--- src/rtl/date_set_ctrl.sv ---
// Date-setting front end: debounces the three watch buttons, walks the
// field-select FSM and issues one-cycle inc/dec strobes with hold-to-repeat.
//
//  state  | meaning
//  -------+-----------------------------------------------
//  NORMAL | date runs, no strobes, blink off
//  SET_Y  | up/down adjust year
//  SET_MO | up/down adjust month
//  SET_D  | up/down adjust day
module date_set_ctrl #(
    parameter int DEB_CYC    = 20,
    parameter int RPT_DELAY  = 500,
    parameter int RPT_PERIOD = 100,
    parameter int TIMEOUT    = 10000,
    parameter int BLINK_HALF = 250
) (
    input  logic       clk,
    input  logic       rst,
    input  logic       btn_mode,
    input  logic       btn_up,
    input  logic       btn_down,
    output logic       inc_y,
    output logic       inc_mo,
    output logic       inc_d,
    output logic       dec_y,
    output logic       dec_mo,
    output logic       dec_d,
    output logic       set_mode,
    output logic [1:0] sel,
    output logic       blink
);

    localparam int RPT_MAX = (RPT_DELAY > RPT_PERIOD) ? RPT_DELAY : RPT_PERIOD;
    localparam int DW = $clog2(DEB_CYC + 1);
    localparam int TW = $clog2(TIMEOUT + 1);
    localparam int RW = $clog2(RPT_MAX + 1);
    localparam int BW = $clog2(BLINK_HALF + 1);

    typedef enum logic [1:0] {
        NORMAL = 2'd0,
        SET_Y  = 2'd1,
        SET_MO = 2'd2,
        SET_D  = 2'd3
    } state_t;

    // bit 0 mode, bit 1 up, bit 2 down
    logic [2:0]    sync1, sync2, deb, deb_q;
    logic [DW-1:0] deb_cnt [3];
    logic [2:0]    press;

    state_t        state, state_nx;
    logic [TW-1:0] to_cnt;
    logic          rpt_act, rpt_dn, rpt_first;
    logic [RW-1:0] rpt_cnt, rpt_lim;
    logic [BW-1:0] blink_cnt;
    logic [5:0]    strb, strb_nx;

    logic in_set, any_press, up_l, dn_l;
    logic fire_up1, fire_dn1, rpt_hold_ok, fire_rpt, fire, fire_dn, st_chg;

    // Synchronize raw buttons and accept a new level only after DEB_CYC equal samples.
    always_ff @(posedge clk or negedge rst) begin
        if (!rst) begin
            sync1 <= '0;
            sync2 <= '0;
            deb   <= '0;
            deb_q <= '0;
            for (int i = 0; i < 3; i++) deb_cnt[i] <= '0;
        end else begin
            sync1 <= {btn_down, btn_up, btn_mode};
            sync2 <= sync1;
            deb_q <= deb;
            for (int i = 0; i < 3; i++) begin
                if (sync2[i] != deb[i]) begin
                    if (deb_cnt[i] >= DW'(DEB_CYC - 1)) begin
                        deb[i]     <= sync2[i];
                        deb_cnt[i] <= '0;
                    end else begin
                        deb_cnt[i] <= deb_cnt[i] + 1'b1;
                    end
                end else begin
                    deb_cnt[i] <= '0;
                end
            end
        end
    end

    assign press     = deb & ~deb_q;
    assign any_press = |press;
    assign up_l      = deb[1];
    assign dn_l      = deb[2];
    assign in_set    = (state != NORMAL);

    // Next state, strobe decisions and registered strobe values.
    always_comb begin
        state_nx    = state;
        strb_nx     = '0;
        fire_up1    = in_set && press[1] && !dn_l && !press[0];
        fire_dn1    = in_set && press[2] && !up_l && !press[0];
        rpt_hold_ok = rpt_act && !press[0] &&
                      (rpt_dn ? (dn_l && !up_l) : (up_l && !dn_l));
        rpt_lim     = rpt_first ? RW'(RPT_DELAY - 1) : RW'(RPT_PERIOD - 1);
        fire_rpt    = in_set && rpt_hold_ok && (rpt_cnt >= rpt_lim);
        fire        = fire_up1 || fire_dn1 || fire_rpt;
        fire_dn     = fire_dn1 || (fire_rpt && rpt_dn);

        if (press[0])
            state_nx = state_t'(state + 2'd1);
        else if (in_set && !any_press && !fire && to_cnt >= TW'(TIMEOUT - 1))
            state_nx = NORMAL;

        case (state)
            SET_Y:  begin strb_nx[0] = fire && !fire_dn; strb_nx[3] = fire && fire_dn; end
            SET_MO: begin strb_nx[1] = fire && !fire_dn; strb_nx[4] = fire && fire_dn; end
            SET_D:  begin strb_nx[2] = fire && !fire_dn; strb_nx[5] = fire && fire_dn; end
            default: strb_nx = '0;
        endcase
    end

    assign st_chg = (state_nx != state);

    // State register and registered strobes.
    always_ff @(posedge clk or negedge rst) begin
        if (!rst) begin
            state <= NORMAL;
            strb  <= '0;
        end else begin
            state <= state_nx;
            strb  <= strb_nx;
        end
    end

    // Idle timer: any press or strobe restarts it, as does every state change.
    always_ff @(posedge clk or negedge rst) begin
        if (!rst)
            to_cnt <= '0;
        else if (st_chg || any_press || fire || !in_set)
            to_cnt <= '0;
        else if (to_cnt < TW'(TIMEOUT))
            to_cnt <= to_cnt + 1'b1;
    end

    // Hold-to-repeat: armed by a first strobe, dropped on release, chord or mode.
    always_ff @(posedge clk or negedge rst) begin
        if (!rst) begin
            rpt_act   <= 1'b0;
            rpt_dn    <= 1'b0;
            rpt_first <= 1'b0;
            rpt_cnt   <= '0;
        end else if (st_chg) begin
            rpt_act   <= 1'b0;
            rpt_first <= 1'b0;
            rpt_cnt   <= '0;
        end else if (fire_up1 || fire_dn1) begin
            rpt_act   <= 1'b1;
            rpt_dn    <= fire_dn1;
            rpt_first <= 1'b1;
            rpt_cnt   <= '0;
        end else if (!rpt_hold_ok) begin
            rpt_act   <= 1'b0;
            rpt_first <= 1'b0;
            rpt_cnt   <= '0;
        end else if (fire_rpt) begin
            rpt_first <= 1'b0;
            rpt_cnt   <= '0;
        end else if (rpt_cnt < RW'(RPT_MAX)) begin
            rpt_cnt   <= rpt_cnt + 1'b1;
        end
    end

    // Blink restarts high on entry to any set state and is held low in NORMAL.
    always_ff @(posedge clk or negedge rst) begin
        if (!rst) begin
            blink_cnt <= '0;
            blink     <= 1'b0;
        end else if (st_chg && state_nx != NORMAL) begin
            blink_cnt <= '0;
            blink     <= 1'b1;
        end else if (state_nx == NORMAL) begin
            blink_cnt <= '0;
            blink     <= 1'b0;
        end else if (blink_cnt >= BW'(BLINK_HALF - 1)) begin
            blink_cnt <= '0;
            blink     <= ~blink;
        end else begin
            blink_cnt <= blink_cnt + 1'b1;
        end
    end

    assign {dec_d, dec_mo, dec_y, inc_d, inc_mo, inc_y} = strb;
    assign set_mode = in_set;
    assign sel      = state;

endmodule

--- config.mk ---
export PLATFORM = ihp-sg13g2
export DESIGN_NAME = date_set_ctrl
export DESIGN_NICKNAME = d
export VERILOG_FILES = /design/src/rtl/date_set_ctrl.sv
export SDC_FILE = /design/constraint.sdc
export NUM_CORES = 1
export LEC_CHECK = 0
export BUFFER_PORTS_ARGS = -buffer_cell sg13g2_buf_2
export CAP_MARGIN = 25
export CORE_MARGIN = 30
export CORE_UTILIZATION = 60
export DETAILED_ROUTE_END_ITERATION = 8
export PLACE_DENSITY_LB_ADDON = 0.08
export SLEW_MARGIN = 25
export SYNTH_ARGS = -nofsm -noshare
export SYNTH_HDL_FRONTEND = slang
export SYNTH_SLANG_ARGS = --single-unit
--- constraint.sdc ---
create_clock -name clk -period 2.47 [get_ports clk]
set_clock_uncertainty 0.15 [all_clocks]
set_input_delay 0.247 -clock clk [delete_from_list [all_inputs] [get_ports clk]]
set_output_delay 0.247 -clock clk [all_outputs]
set_load 0.01 [all_outputs]
==> results of run 1 <==
power by group through the flow:
stage / Clock [mW] / Combinational (mW) / Sequential [mW]
after floorplan: 0 / 0.0158 / 1.57
final: 0.805 / 0.0410 / 1.55
after detailed placement: 0 / 0.0379 / 1.57
after CTS: 0.819 / 0.0418 / 1.55
after global placement: 0 / 0.0371 / 1.57
after global routing: 0.869 / 0.0452 / 1.55
registers in the layout, indices dropped and copies added (netlist names):
| name | count |
|---|---|
| to_cnt | 14 |
| rpt_first | 1 |
| rpt_cnt | 9 |
| deb_q | 3 |
| blink_cnt | 8 |
| deb_cnt | 15 |
| sync2 | 3 |
| rpt_dn | 1 |
| sync1 | 3 |
| sel | 2 |
| rpt_act | 1 |
| strb | 6 |
| blink | 1 |
| deb | 3 |
cells by family (layout without fill, tap and decap cells):
kind of cell / Yosys count / after routing / share of synthesized area
AO/OA/AOI/OAI: 29 / 29 / 0.0484
XOR/XNOR: 41 / 41 / 0.103
buffers and inverters: 15 / 69 / 0.0204
flip-flops: 70 / 70 / 0.594
multiplexers: 6 / 6 / 0.0189
AND/OR/NAND/NOR: 146 / 146 / 0.215
worst max-delay path, delay by kind of cell (launching register included):
family | cells | cell delay [ns]
compound gates | 3 | 0.63
flops | 1 | 0.22
buf+inv | 1 | 0.24
simple gates | 2 | 0.23
synth_stat cells:
cell | instances | area, um^2
nand4_1 | 7 | 76.2
or2_2 | 1 | 10.9
o21ai_1 | 10 | 90.7
a22oi_1 | 3 | 32.5
nor2b_1 | 6 | 54.4
nor3_1 | 7 | 63.5
xnor2_1 | 17 | 247
nand2_1 | 23 | 167
nor3_2 | 1 | 16.3
a21oi_1 | 13 | 118
nor2b_2 | 1 | 12.7
buf_4 | 1 | 14.5
a21o_1 | 3 | 38.1
and2_1 | 8 | 72.6
buf_1 | 1 | 7.26
mux2_1 | 6 | 109
nand3_1 | 15 | 136
or3_2 | 1 | 14.5
or2_1 | 5 | 45.4
inv_1 | 10 | 54.4
xor2_1 | 24 | 348
nor4_1 | 5 | 54.4
buf_2 | 2 | 18.1
nand2b_1 | 5 | 45.4
dfrbpq_1 | 70 | 3430
nor2_1 | 56 | 406
and3_1 | 4 | 50.8
and4_1 | 1 | 14.5
buf_8 | 1 | 23.6
layer usage:
layer   vias up  part of all wire  track usage  routed length, um
Metal4        0             0.016            0                116
Metal3       22              0.41       0.0688               3090
Metal2      897              0.57        0.113               4250
Metal1     1175                 -            -                  -
Metal5        -                 0            0                  0
metrics by stage:
step | setup slack [ns] | instance area (um^2)
after CTS | 0.873 | 6450
final | 0.884 | 6450
after global placement | 0.909 | 5940
after detailed placement | 0.878 | 5940
after global routing | 0.770 | 6450
after floorplan | 1.21 | 5770
layout by cell type (no fill, tap or decap), types with 3 or more instances in the layout:
master,count
a21o_1,3
a21oi_1,13
a22oi_1,3
and2_1,8
and3_1,4
buf_1,14
buf_2,14
buf_8,16
dfrbpq_1,70
dlygate4sd3_1,4
inv_1,20
mux2_1,6
nand2_1,23
nand2b_1,5
nand3_1,15
nand4_1,7
nor2_1,56
nor2b_1,6
nor3_1,7
nor4_1,5
o21ai_1,10
or2_1,5
xnor2_1,17
xor2_1,24
cell type report:
class / instances / share of cell area
inverter: 10 / 0.00844
sequential: 70 / 0.532
clock buffer: 17 / 0.0608
multi-input combinational: 222 / 0.345
clock inverter: 10 / 0.00844
timing repair buffer: 32 / 0.0456
final timing paths:
path	start	endpoint	slack, ns	depth (start not counted)
min in group asynchronous	rst	to_cnt[1]	0.34	2
worst min-delay path	sync1[1]	sync2[1]	0.04	0
worst min register to register	sync1[1]	sync2[1]	0.04	0
worst max register to register	rpt_cnt[7]	to_cnt[3]	0.88	6
worst max-delay path	rpt_cnt[7]	to_cnt[3]	0.88	6
max in group asynchronous	rst	rpt_cnt[3]	1.14	5
==> summary.txt, run 1 <==
Finish
  – Final core utilization: 0.700
  – Count of antenna diodes in the layout: 0
  – Syn-to-layout area delta: 11.7%
  – Final Instance Count excl. Fillers: 361
  – Storage element area: 3430 um^2
  – Proportion of layout cells with a drive suffix above 1: 0.0970
  – # fillers: 418
  – Area occupied by multi-input gates: 2220 um^2
  – Number of nets in the finished design: 358

Worst setup path
  – Slowest cell on the critical path: o21ai_1
  – Worst Setup End Kind: flop
  – Peak per-stage delay on the critical path: 0.33 ns
  – Cell repeated most along the worst path: a21o_1
  – Crit-path max FO: 8
  – Arr. time, crit path: 1.65 ns
  – CP required: 2.53 ns
  – Kind of critical path: reg -> reg
  – List of cells traversed by the critical path: nand3_1, a21o_1, a21o_1, o21ai_1, buf_1, nor2_1
  – Startpoint kind of the worst setup timing path: flop

STA
  – Slew Viols, Final: 0
  – Tmin final: 1.59 ns
  – Final worst path period share: 0.642
  – Worst-case hold slack: 0.0428 ns
  – Least-Margin Pin Slew: 0.387 ns
  – Post-route setup TNS: 0 ns
  – Setup repair after global routing missed its margin: false
  – Number of setup violations in the final report: 0
  – Highest clock rate: 0.630 GHz
  – Number of endpoints with negative hold slack in the final report: 0
  – Pins over their fanout limit: 1
  – Max_slew headroom: 0.846

Clock network
  – Buffer levels on the longest clock path: 2
  – Root Buffer Master: buf_4
  – Insertion delay to the later sink of the worst-skew pair: 0.33 ns
  – Resized Gates After CTS: 0
  – CTS Buf Count: 17
  – Clock tree from TritonCTS: built
  – Postcts setup bufs: 0
  – Clock-pin slew on the worst setup and hold paths: 0.03 ns
  – CTS HTree Levels: 4
  – # hold bufs at CTS: 4
  – Number of sinks driven by the clock tree: 70

Pwr
  – Sw Share: 0.140
  – P per Cell Area: 372 nW/um^2
  – Sequential Power Share: 0.648
  – Leakage Power: 208 nW
  – Combinational power share: 0.017
  – Net switching power: 335 uW
  – Power share of the clock group: 0.335
  – Overall power: 2.40 mW
  – Worst vdd rail ir drop: 3830 uV
  – Cell-internal power: 2.06 mW

Route
  – Post-detailed-route count of antenna-violating nets: 0
  – DRC violations left: 0
  – Pre-antenna DRT Iters: 4
  – Avg Vias per Cell: 5.80
  – Sum of routed wire length over all layers: 7.46 mm
  – Iteration-0 DRC Markers: 90
  – Wire length per cell after detailed routing: 20.7 um
  – Via count: 2094

Synthesis
  – Per-instance average area after synthesis: 18.8 um^2
  – Share of synthesized area occupied by flip-flops and latches: 0.594
  – Yosys reg bits: 70
  – Number of instances in the synthesized netlist: 307
  – Synthesized net count: 312
  – Syn Std Cell Area: 5770 um^2
  – Distinct cell type count of the synthesized netlist: 29
  – Synthesis Warnings: 1

Run
  – Number of maximum-capacitance violations: 0

Die
  – Die height: 158 um
  – Starting Density: 0.627
  – Placement row count: 25
  – Die X-Extent: 158 um
  – Floorplan Core Area: 9210 um^2
  – I/O pin cnt: 15
  – Full die area: 25000 um^2
  – Number of tapcells: 0

Min path
  – Hold crit path type: reg -> reg

Place
  – PortBufs: 14
  – Placed wire-length estimate after detailed placement: 5.43 mm
  – Placed cells: 330
  – GPL Wtd Cong: 0.482

GRT
  – Largest net degree at the start of global routing: 17
  – Total track usage: 0.0442
  – Wire length of the first global-routing pass: 12.2 mm
  – Sum of overflow across all layers after global routing: 0
  – Antenna violations before repair: 0
  – Vias in the first global route: 2185

Run status
  – Violated checks: max-fanout violations
  – Result of the run: finished, violations left
No activity file was read; power rests on OpenSTA's default activity.
==> run 2, diff against run 1 <==
==> constraint.sdc (replaced) <==
create_clock -name clk -period 1.5 [get_ports clk]
set_clock_uncertainty 0.15 [all_clocks]
set_input_delay 0.15 -clock clk [delete_from_list [all_inputs] [get_ports clk]]
set_output_delay 0.15 -clock clk [all_outputs]
set_load 0.01 [all_outputs]
==> summary.txt, run 2 (synthesized netlist as in run 1, its figures left out) <==
STA
  – Tmin final: 1.38 ns (-0.207 ns)
  – Post-route setup TNS: 0 ns (unchanged)
  – Number of setup violations in the final report: 0 (unchanged)
  – Max_slew headroom: 0.905 (+0.0600)
  – Setup repair after global routing missed its margin: false
  – Number of endpoints with negative hold slack in the final report: 0 (unchanged)
  – Least-Margin Pin Slew: 0.237 ns (-0.150 ns)
  – Pins over their fanout limit: 1 (unchanged)
  – Final worst path period share: 0.920 (+0.278)
  – Slew Viols, Final: 0 (unchanged)
  – Highest clock rate: 0.725 GHz (+15%)

Die
  – Full die area: 25000 um^2 (unchanged)
  – Number of tapcells: 0 (unchanged)
  – I/O pin cnt: 15 (unchanged)
  – Floorplan Core Area: 9210 um^2 (unchanged)
  – Starting Density: 0.627 (unchanged)
  – Die X-Extent: 158 um (unchanged)
  – Die height: 158 um (unchanged)
  – Placement row count: 25 (unchanged)

Finish
  – Max reg flops: 15 (unchanged)
  – Largest reg by FF count: deb_cnt
  – Syn-to-layout area delta: 13.3%
  – Number of nets in the finished design: 369 (+3.1%)
  – Count of antenna diodes in the layout: 0 (unchanged)
  – Highest-count cells in the layout ignoring fill and taps: dfrbpq_1, nor2_1, xor2_1, nand2_1, buf_1
  – Registers with the highest flip-flop counts: deb_cnt: 15 flops, to_cnt: 14 flops, rpt_cnt: 9 flops
  – Proportion of layout cells with a drive suffix above 1: 0.108 (+0.0106)
  – Final cell area excluding filler cells: 6540 um^2 (+1.4%)
  – Most common cell after layout, fill and taps aside: dfrbpq_1

Worst setup path
  – Number of cells traversed by the worst register-to-register path: 6 (unchanged)
  – Arr. time, crit path: 1.43 ns (-0.22 ns)
  – Peak per-stage delay on the critical path: 0.22 ns (-0.11 ns)
  – Startpoint kind of the worst setup timing path: flop
  – List of cells traversed by the critical path: nor2b_1, nor2b_1, o21ai_1, nand4_1, buf_1, a21oi_1
  – Worst Setup End Kind: flop
  – Crit path to: rpt_cnt[4]
  – Crit-path max FO: 8 (unchanged)
  – Launching element of the worst setup path: deb[2]
  – Worst r2r src: deb[2]
  – Kind of critical path: reg -> reg
  – Setup slack on the worst flop-to-flop path: 0.12 ns (-0.76 ns)
  – Worst r2r dst: rpt_cnt[4]
  – Slowest cell on the critical path: dfrbpq_1
  – CP required: 1.55 ns (-0.98 ns)
  – Cell repeated most along the worst path: nor2b_1

Clock network
  – CTS HTree Levels: 4 (unchanged)
  – Number of sinks driven by the clock tree: 70 (unchanged)
  – Insertion delay to the later sink of the worst-skew pair: 0.34 ns (about the same)
  – Buffer levels on the longest clock path: 2 (unchanged)
  – CTS Buf Count: 17 (unchanged)
  – Clock-pin slew on the worst setup and hold paths: 0.03 ns (about the same)
  – Root Buffer Master: buf_4
  – Clock tree from TritonCTS: built

GRT
  – Total track usage: 0.0457 (+0.00154)
  – Vias in the first global route: 2275 (+4.1%)
  – Wire length of the first global-routing pass: 12.7 mm (+3.6%)
  – Metal2 track demand over resource in global routing: 0.113 (-0.000185)
  – Busiest grt layer: Metal2
  – Largest net degree at the start of global routing: 17 (unchanged)
  – Fraction of Metal3 tracks used by global routing: 0.0744 (+0.00558)
  – Antenna violations before repair: 0 (unchanged)
  – Sum of overflow across all layers after global routing: 0 (unchanged)
  – Metal4 Use GR: 0 (unchanged)

Run
  – Number of maximum-capacitance violations: 0 (unchanged)

Place
  – Placed wire-length estimate after detailed placement: 5.53 mm (+1.8%)
  – GPL Wtd Cong: 0.481 (-0.19%)
  – PortBufs: 14 (unchanged)
  – Cell area reported after detailed placement: 6020 um^2 (+1.3%)

Route
  – Iteration-0 DRC Markers: 144 (+60%)
  – DRC violations left: 0 (unchanged)
  – Via count: 2201 (+5.1%)
  – Sum of routed wire length over all layers: 7.67 mm (+2.9%)
  – Post-detailed-route count of antenna-violating nets: 0 (unchanged)
  – Wire length per cell after detailed routing: 20.6 um (-0.16%)
  – Pre-antenna DRT Iters: 4 (unchanged)
  – Avg Vias per Cell: 5.92 (+2.0%)

Pwr
  – Worst vdd rail ir drop: 6060 uV (+58%)
  – Leakage Power: 205 nW (-1.3%)
  – P per Cell Area: 604 nW/um^2 (+62%)

Run status
  – Violated checks: max-fanout violations
  – Result of the run: finished, violations left

Min path
  – Hold crit path type: reg -> reg
-- run 2: cell types whose count changed in the layout (fill, tap and decap cells not counted), sizes merged --
cell and change:
buf +11
-- run 2: power breakdown --
group          total, mW  internal [mW]  switching, mW
sequential          2.56           2.55         0.0116
combinational     0.0702         0.0310         0.0391
clock               1.32          0.823          0.496
total               3.95           3.40          0.547
-- run 2: worst min-delay path by stage --
stage | start | slack, ns | cells after the start | to
after global placement | sync1[1] | 0.03 | 0 | sync2[1]
after global routing | sync1[0] | 0.05 | 0 | sync2[0]
final | sync1[1] | 0.05 | 0 | sync2[1]
after detailed placement | sync1[1] | 0.04 | 0 | sync2[1]
after floorplan | btn_mode | 0.03 | 0 | sync1[0]
after CTS | sync1[1] | 0.04 | 0 | sync2[1]
-- run 2: final cells by class --
cell class | instances | area, um^2
clock buffers | 17 | 392
fillers | 403 | 2670
clock inverters | 10 | 54.4
repair buffers | 43 | 381
flip-flops and latches | 70 | 3430
multi-input cells | 222 | 2230
inverters | 10 | 54.4
-- run 2: metrics by stage --
step / worst slack, ns / hold WS (ns) / cells / power, mW / utilization
detailed placement: 0.105 / 0.0359 / 340 / 2.65 / 0.653
global placement: 0.147 / 0.0341 / 340 / 2.65 / 0.653
global route: 0.0230 / 0.0531 / 372 / 4.07 / 0.710
CTS: 0.0744 / 0.0440 / 371 / 3.98 / 0.709
finish: 0.120 / 0.0456 / 372 / 3.95 / 0.710
floorplan: 0.242 / 0.0322 / 307 / 2.61 / -
-- run 2: repair_timing --
action	in CTS	in global routing
hold endpoints to repair	9	0
setup endpoints to repair	0	9
resized for setup	0	1
hold buffers	4	0
setup buffers	0	1
-- run 2: critical path, delay by kind of cell (launching register included) --
| family | cells | cell delay (ns) |
|---|---|---|
| and+or+nand+nor | 3 | 0.40 |
| buffers and inverters | 1 | 0.19 |
| AOI/OAI and AO/OA | 2 | 0.29 |
| DFF | 1 | 0.22 |
-- run 2: metal layers --
| layer | vias up | wire length (um) |
|---|---|---|
| Metal3 | 37 | 3370 |
| Metal5 | - | 0 |
| Metal1 | 1198 | - |
| Metal2 | 966 | 4090 |
| Metal4 | 0 | 206 |
==> run 3, diff against run 2 <==
--- a/config.mk
+++ b/config.mk
@@ -5,10 +5,11 @@
 export SDC_FILE = /design/constraint.sdc
 export NUM_CORES = 1
 export LEC_CHECK = 0
+export ABC_AREA = 1
 export BUFFER_PORTS_ARGS = -buffer_cell sg13g2_buf_2
-export CAP_MARGIN = 25
+export CAP_MARGIN = 20
 export CORE_MARGIN = 30
-export CORE_UTILIZATION = 60
+export CORE_UTILIZATION = 59
 export DETAILED_ROUTE_END_ITERATION = 8
 export PLACE_DENSITY_LB_ADDON = 0.08
 export SLEW_MARGIN = 25
==> summary.txt, run 3 <==
Clock network
  – Clock-pin slew on the worst setup and hold paths: 0.03 ns (about the same)
  – Clock tree from TritonCTS: built
  – CTS HTree Levels: 4 (unchanged)
  – Buffer levels on the longest clock path: 2 (unchanged)
  – Root Buffer Master: buf_4
  – Number of sinks driven by the clock tree: 70 (unchanged)
  – CTS Buf Count: 17 (unchanged)
  – Insertion delay to the later sink of the worst-skew pair: 0.33 ns (about the same)

STA
  – Least-Margin Pin Slew: 0.225 ns (-0.0124 ns)
  – Slew Viols, Final: 0 (unchanged)
  – Highest clock rate: 0.701 GHz (-3.3%)
  – Post-route setup TNS: 0 ns (unchanged)
  – Final worst path period share: 0.951 (+0.0313)
  – Setup repair after global routing missed its margin: true
  – Max_slew headroom: 0.910 (+0.00496)
  – Tmin final: 1.43 ns (+0.0469 ns)
  – Final worst setup slack: 0.0733 ns (-0.0469 ns)
  – Pins over their fanout limit: 1 (unchanged)
  – Number of setup violations in the final report: 0 (unchanged)
  – Number of endpoints with negative hold slack in the final report: 0 (unchanged)

Die
  – Full die area: 24700 um^2 (-1.3%)
  – Die height: 157 um (-0.65%)
  – I/O pin cnt: 15 (unchanged)
  – Die X-Extent: 157 um (-0.65%)
  – Floorplan Core Area: 9120 um^2 (-0.99%)
  – Placement row count: 25 (unchanged)
  – Number of tapcells: 0 (unchanged)
  – Starting Density: 0.610 (-0.0172)

Worst setup path
  – Depth of the critical timing path with buffers and inverters included: 12 (+6)
  – Launching element of the worst setup path: deb[0]
  – Setup slack on the worst flop-to-flop path: 0.07 ns (-0.05 ns)
  – Startpoint kind of the worst setup timing path: flop
  – Crit-path max FO: 5 (-3)
  – Kind of critical path: reg -> reg
  – Number of cells traversed by the worst register-to-register path: 12 (+6)
  – Peak per-stage delay on the critical path: 0.19 ns (-0.03 ns)
  – Kind of cell adding the most delay to the critical path: simple AND/OR/NAND/NOR gates
  – Buffers & Inverters on Critical Path: 2 (+1)
  – Worst Setup End Kind: flop
  – Worst r2r src: deb[0]
  – Cell repeated most along the worst path: nor2_2
  – Worst r2r dst: rpt_cnt[6]
  – Crit path to: rpt_cnt[6]
  – Slowest cell on the critical path: dfrbpq_2
  – CP required: 1.55 ns (about the same)
  – Arr. time, crit path: 1.48 ns (+0.05 ns)
  – List of cells traversed by the critical path: inv_2, nor2_2, nor2b_1, nand2_1, nor2_2, nand3_1, nand3_1, nor2_2, nor2b_1, nand2b_1, buf_2, nor3_1

Synthesis
  – Syn Std Cell Area: 5560 um^2 (-3.7%)
  – Synthesis Warnings: 1 (unchanged)
  – List of most frequent post-synthesis cells: dfrbpq_1, nor2_1, inv_1
  – Ranking of synthesized cells by area: dfrbpq_1, nor2_1, nor3_1
  – Top-count cell post-synth: dfrbpq_1
  – Area fraction of the dominant cell type after synthesis: 0.617 (+0.0229)
  – Synthesized net count: 336 (+7.7%)
  – Cell taking the most area after synthesis: dfrbpq_1
  – Share of synthesized area occupied by flip-flops and latches: 0.617 (+0.0229)
  – Commonest register cell after synthesis: dfrbpq_1
  – Number of instances in the synthesized netlist: 331 (+7.8%)
  – Per-instance average area after synthesis: 16.8 um^2 (-11%)
  – Distinct cell type count of the synthesized netlist: 21 (-28%)
  – Yosys reg bits: 70 (unchanged)

Pwr
  – Leakage Power: 199 nW (-2.6%)
  – Worst vdd rail ir drop: 5940 uV (-2.0%)
  – P per Cell Area: 606 nW/um^2 (+0.34%)
  – Overall power: 3.94 mW (-0.21%)

Finish
  – Proportion of layout cells with a drive suffix above 1: 0.146 (+0.0381)
  – Highest-count cells in the layout ignoring fill and taps: dfrbpq_1, nor2_1, inv_1, nand2_1, nor3_1
  – Largest reg by FF count: deb_cnt
  – Max reg flops: 15 (unchanged)
  – Storage element area: 3430 um^2 (+0.16%)
  – Count of antenna diodes in the layout: 0 (unchanged)
  – Final Instance Count excl. Fillers: 412 (+11%)
  – Final core utilization: 0.713 (+0.00309)
  – Number of nets in the finished design: 409 (+11%)
  – Area occupied by multi-input gates: 1870 um^2 (-16%)
  – Registers with the highest flip-flop counts: deb_cnt: 15 flops, to_cnt: 14 flops, rpt_cnt: 9 flops
  – # fillers: 421 (+4.5%)
  – Syn-to-layout area delta: 17.0%
  – Most common cell after layout, fill and taps aside: dfrbpq_1

Route
  – Iteration-0 DRC Markers: 85 (-41%)
  – Post-detailed-route count of antenna-violating nets: 0 (unchanged)
  – Via count: 2258 (+2.6%)
  – Sum of routed wire length over all layers: 7.61 mm (-0.74%)
  – Wire length on Metal2: 4.18 mm (+2.2%)
  – Wire length per cell after detailed routing: 18.5 um (-10%)
  – Metal4 wire length: 193 um (-6.3%)
  – DRC violations left: 0 (unchanged)
  – Pre-antenna DRT Iters: 4 (unchanged)
  – Avg Vias per Cell: 5.48 (-7.4%)
  – Metal3 layer wire length in the routed design: 3.22 mm (-4.5%)

GRT
  – Sum of overflow across all layers after global routing: 0 (unchanged)
  – Total track usage: 0.0452 (-0.000588)
  – Wire length of the first global-routing pass: 12.5 mm (-1.5%)
  – Antenna violations before repair: 0 (unchanged)
  – Largest net degree at the start of global routing: 17 (unchanged)
  – Vias in the first global route: 2263 (-0.53%)

Run
  – Number of maximum-capacitance violations: 0 (unchanged)

Place
  – Placed cells: 368 (+8.2%)
  – PortBufs: 14 (unchanged)
  – Placed wire-length estimate after detailed placement: 5.68 mm (+2.7%)
  – Post-placement worst setup slack: 0.0279 ns (-0.0774 ns)
  – GPL Wtd Cong: 0.480 (-0.27%)

Run status
  – Violated checks: max-fanout violations
  – Result of the run: finished, violations left

Min path
  – Hold crit path type: reg -> reg
-- run 3: cell count changes in the layout (fill, tap and decap cells not counted), sizes merged, moves of 8 or more --
cell   delta
xnor2    -12
buf      +13
nor2     +16
nor2b     +8
inv      +35
xor2     -19
nand3     -8
nor3     +30
nand2    +21
-- run 3: kinds of logic after synthesis --
family                    synth area share
DFF                                  0.617
buffers and inverters               0.0503
xor gates and xnor gates            0.0261
and+or+nand+nor                      0.270
AOI/OAI and AO/OA                   0.0362
-- run 3: timing repair --
action / CTS / global route
hold buffers: 4 / 0
pin swaps: 1 / 6
setup buffers: 1 / 12
hold endpoints to repair: 5 / 0
gates cloned: 0 / 0
resized for setup: 0 / 12
setup endpoints to repair: 1 / 24
-- run 3: layer usage --
| metal | part of all wire | up-vias | global-route usage |
|---|---|---|---|
| Metal4 | 0.025 | 2 | 0 |
| Metal2 | 0.55 | 965 | 0.116 |
| Metal3 | 0.42 | 35 | 0.0696 |
| Metal1 | - | 1256 | - |
| Metal5 | 0.0028 | - | 0 |
-- run 3: metrics by stage --
stage | area [um^2] | hold slack [ns]
floorplan | 5560 | 0.0322
detailed placement | 5850 | 0.0342
CTS | 6370 | 0.0432
finish | 6500 | 0.0439
global placement | 5850 | 0.0348
global route | 6500 | 0.0449
-- run 3: worst min path at each step --
stage                     startpoint        to  cells after the start
after CTS                   sync1[0]  sync2[0]                      0
final                       sync1[0]  sync2[0]                      0
after detailed placement    sync1[1]  sync2[1]                      0
after global routing        sync1[0]  sync2[0]                      0
after floorplan             btn_mode  sync1[0]                      0
after global placement      sync1[1]  sync2[1]                      0
-- run 3: final cells by class --
class / instances / share of cell area
clock inverters: 10 / 0.00837
flip-flops and latches: 70 / 0.528
repair buffers: 56 / 0.0765
multi-input cells: 214 / 0.288
inverters: 45 / 0.0388
clock buffers: 17 / 0.0603
-- run 3: report_power, final --
part / switching (mW) / total, mW / internal, mW
Clock: 0.498 / 1.32 / 0.822
Combinational: 0.0417 / 0.0666 / 0.0248
Sequential: 0.00839 / 2.55 / 2.55
Total: 0.548 / 3.94 / 3.39
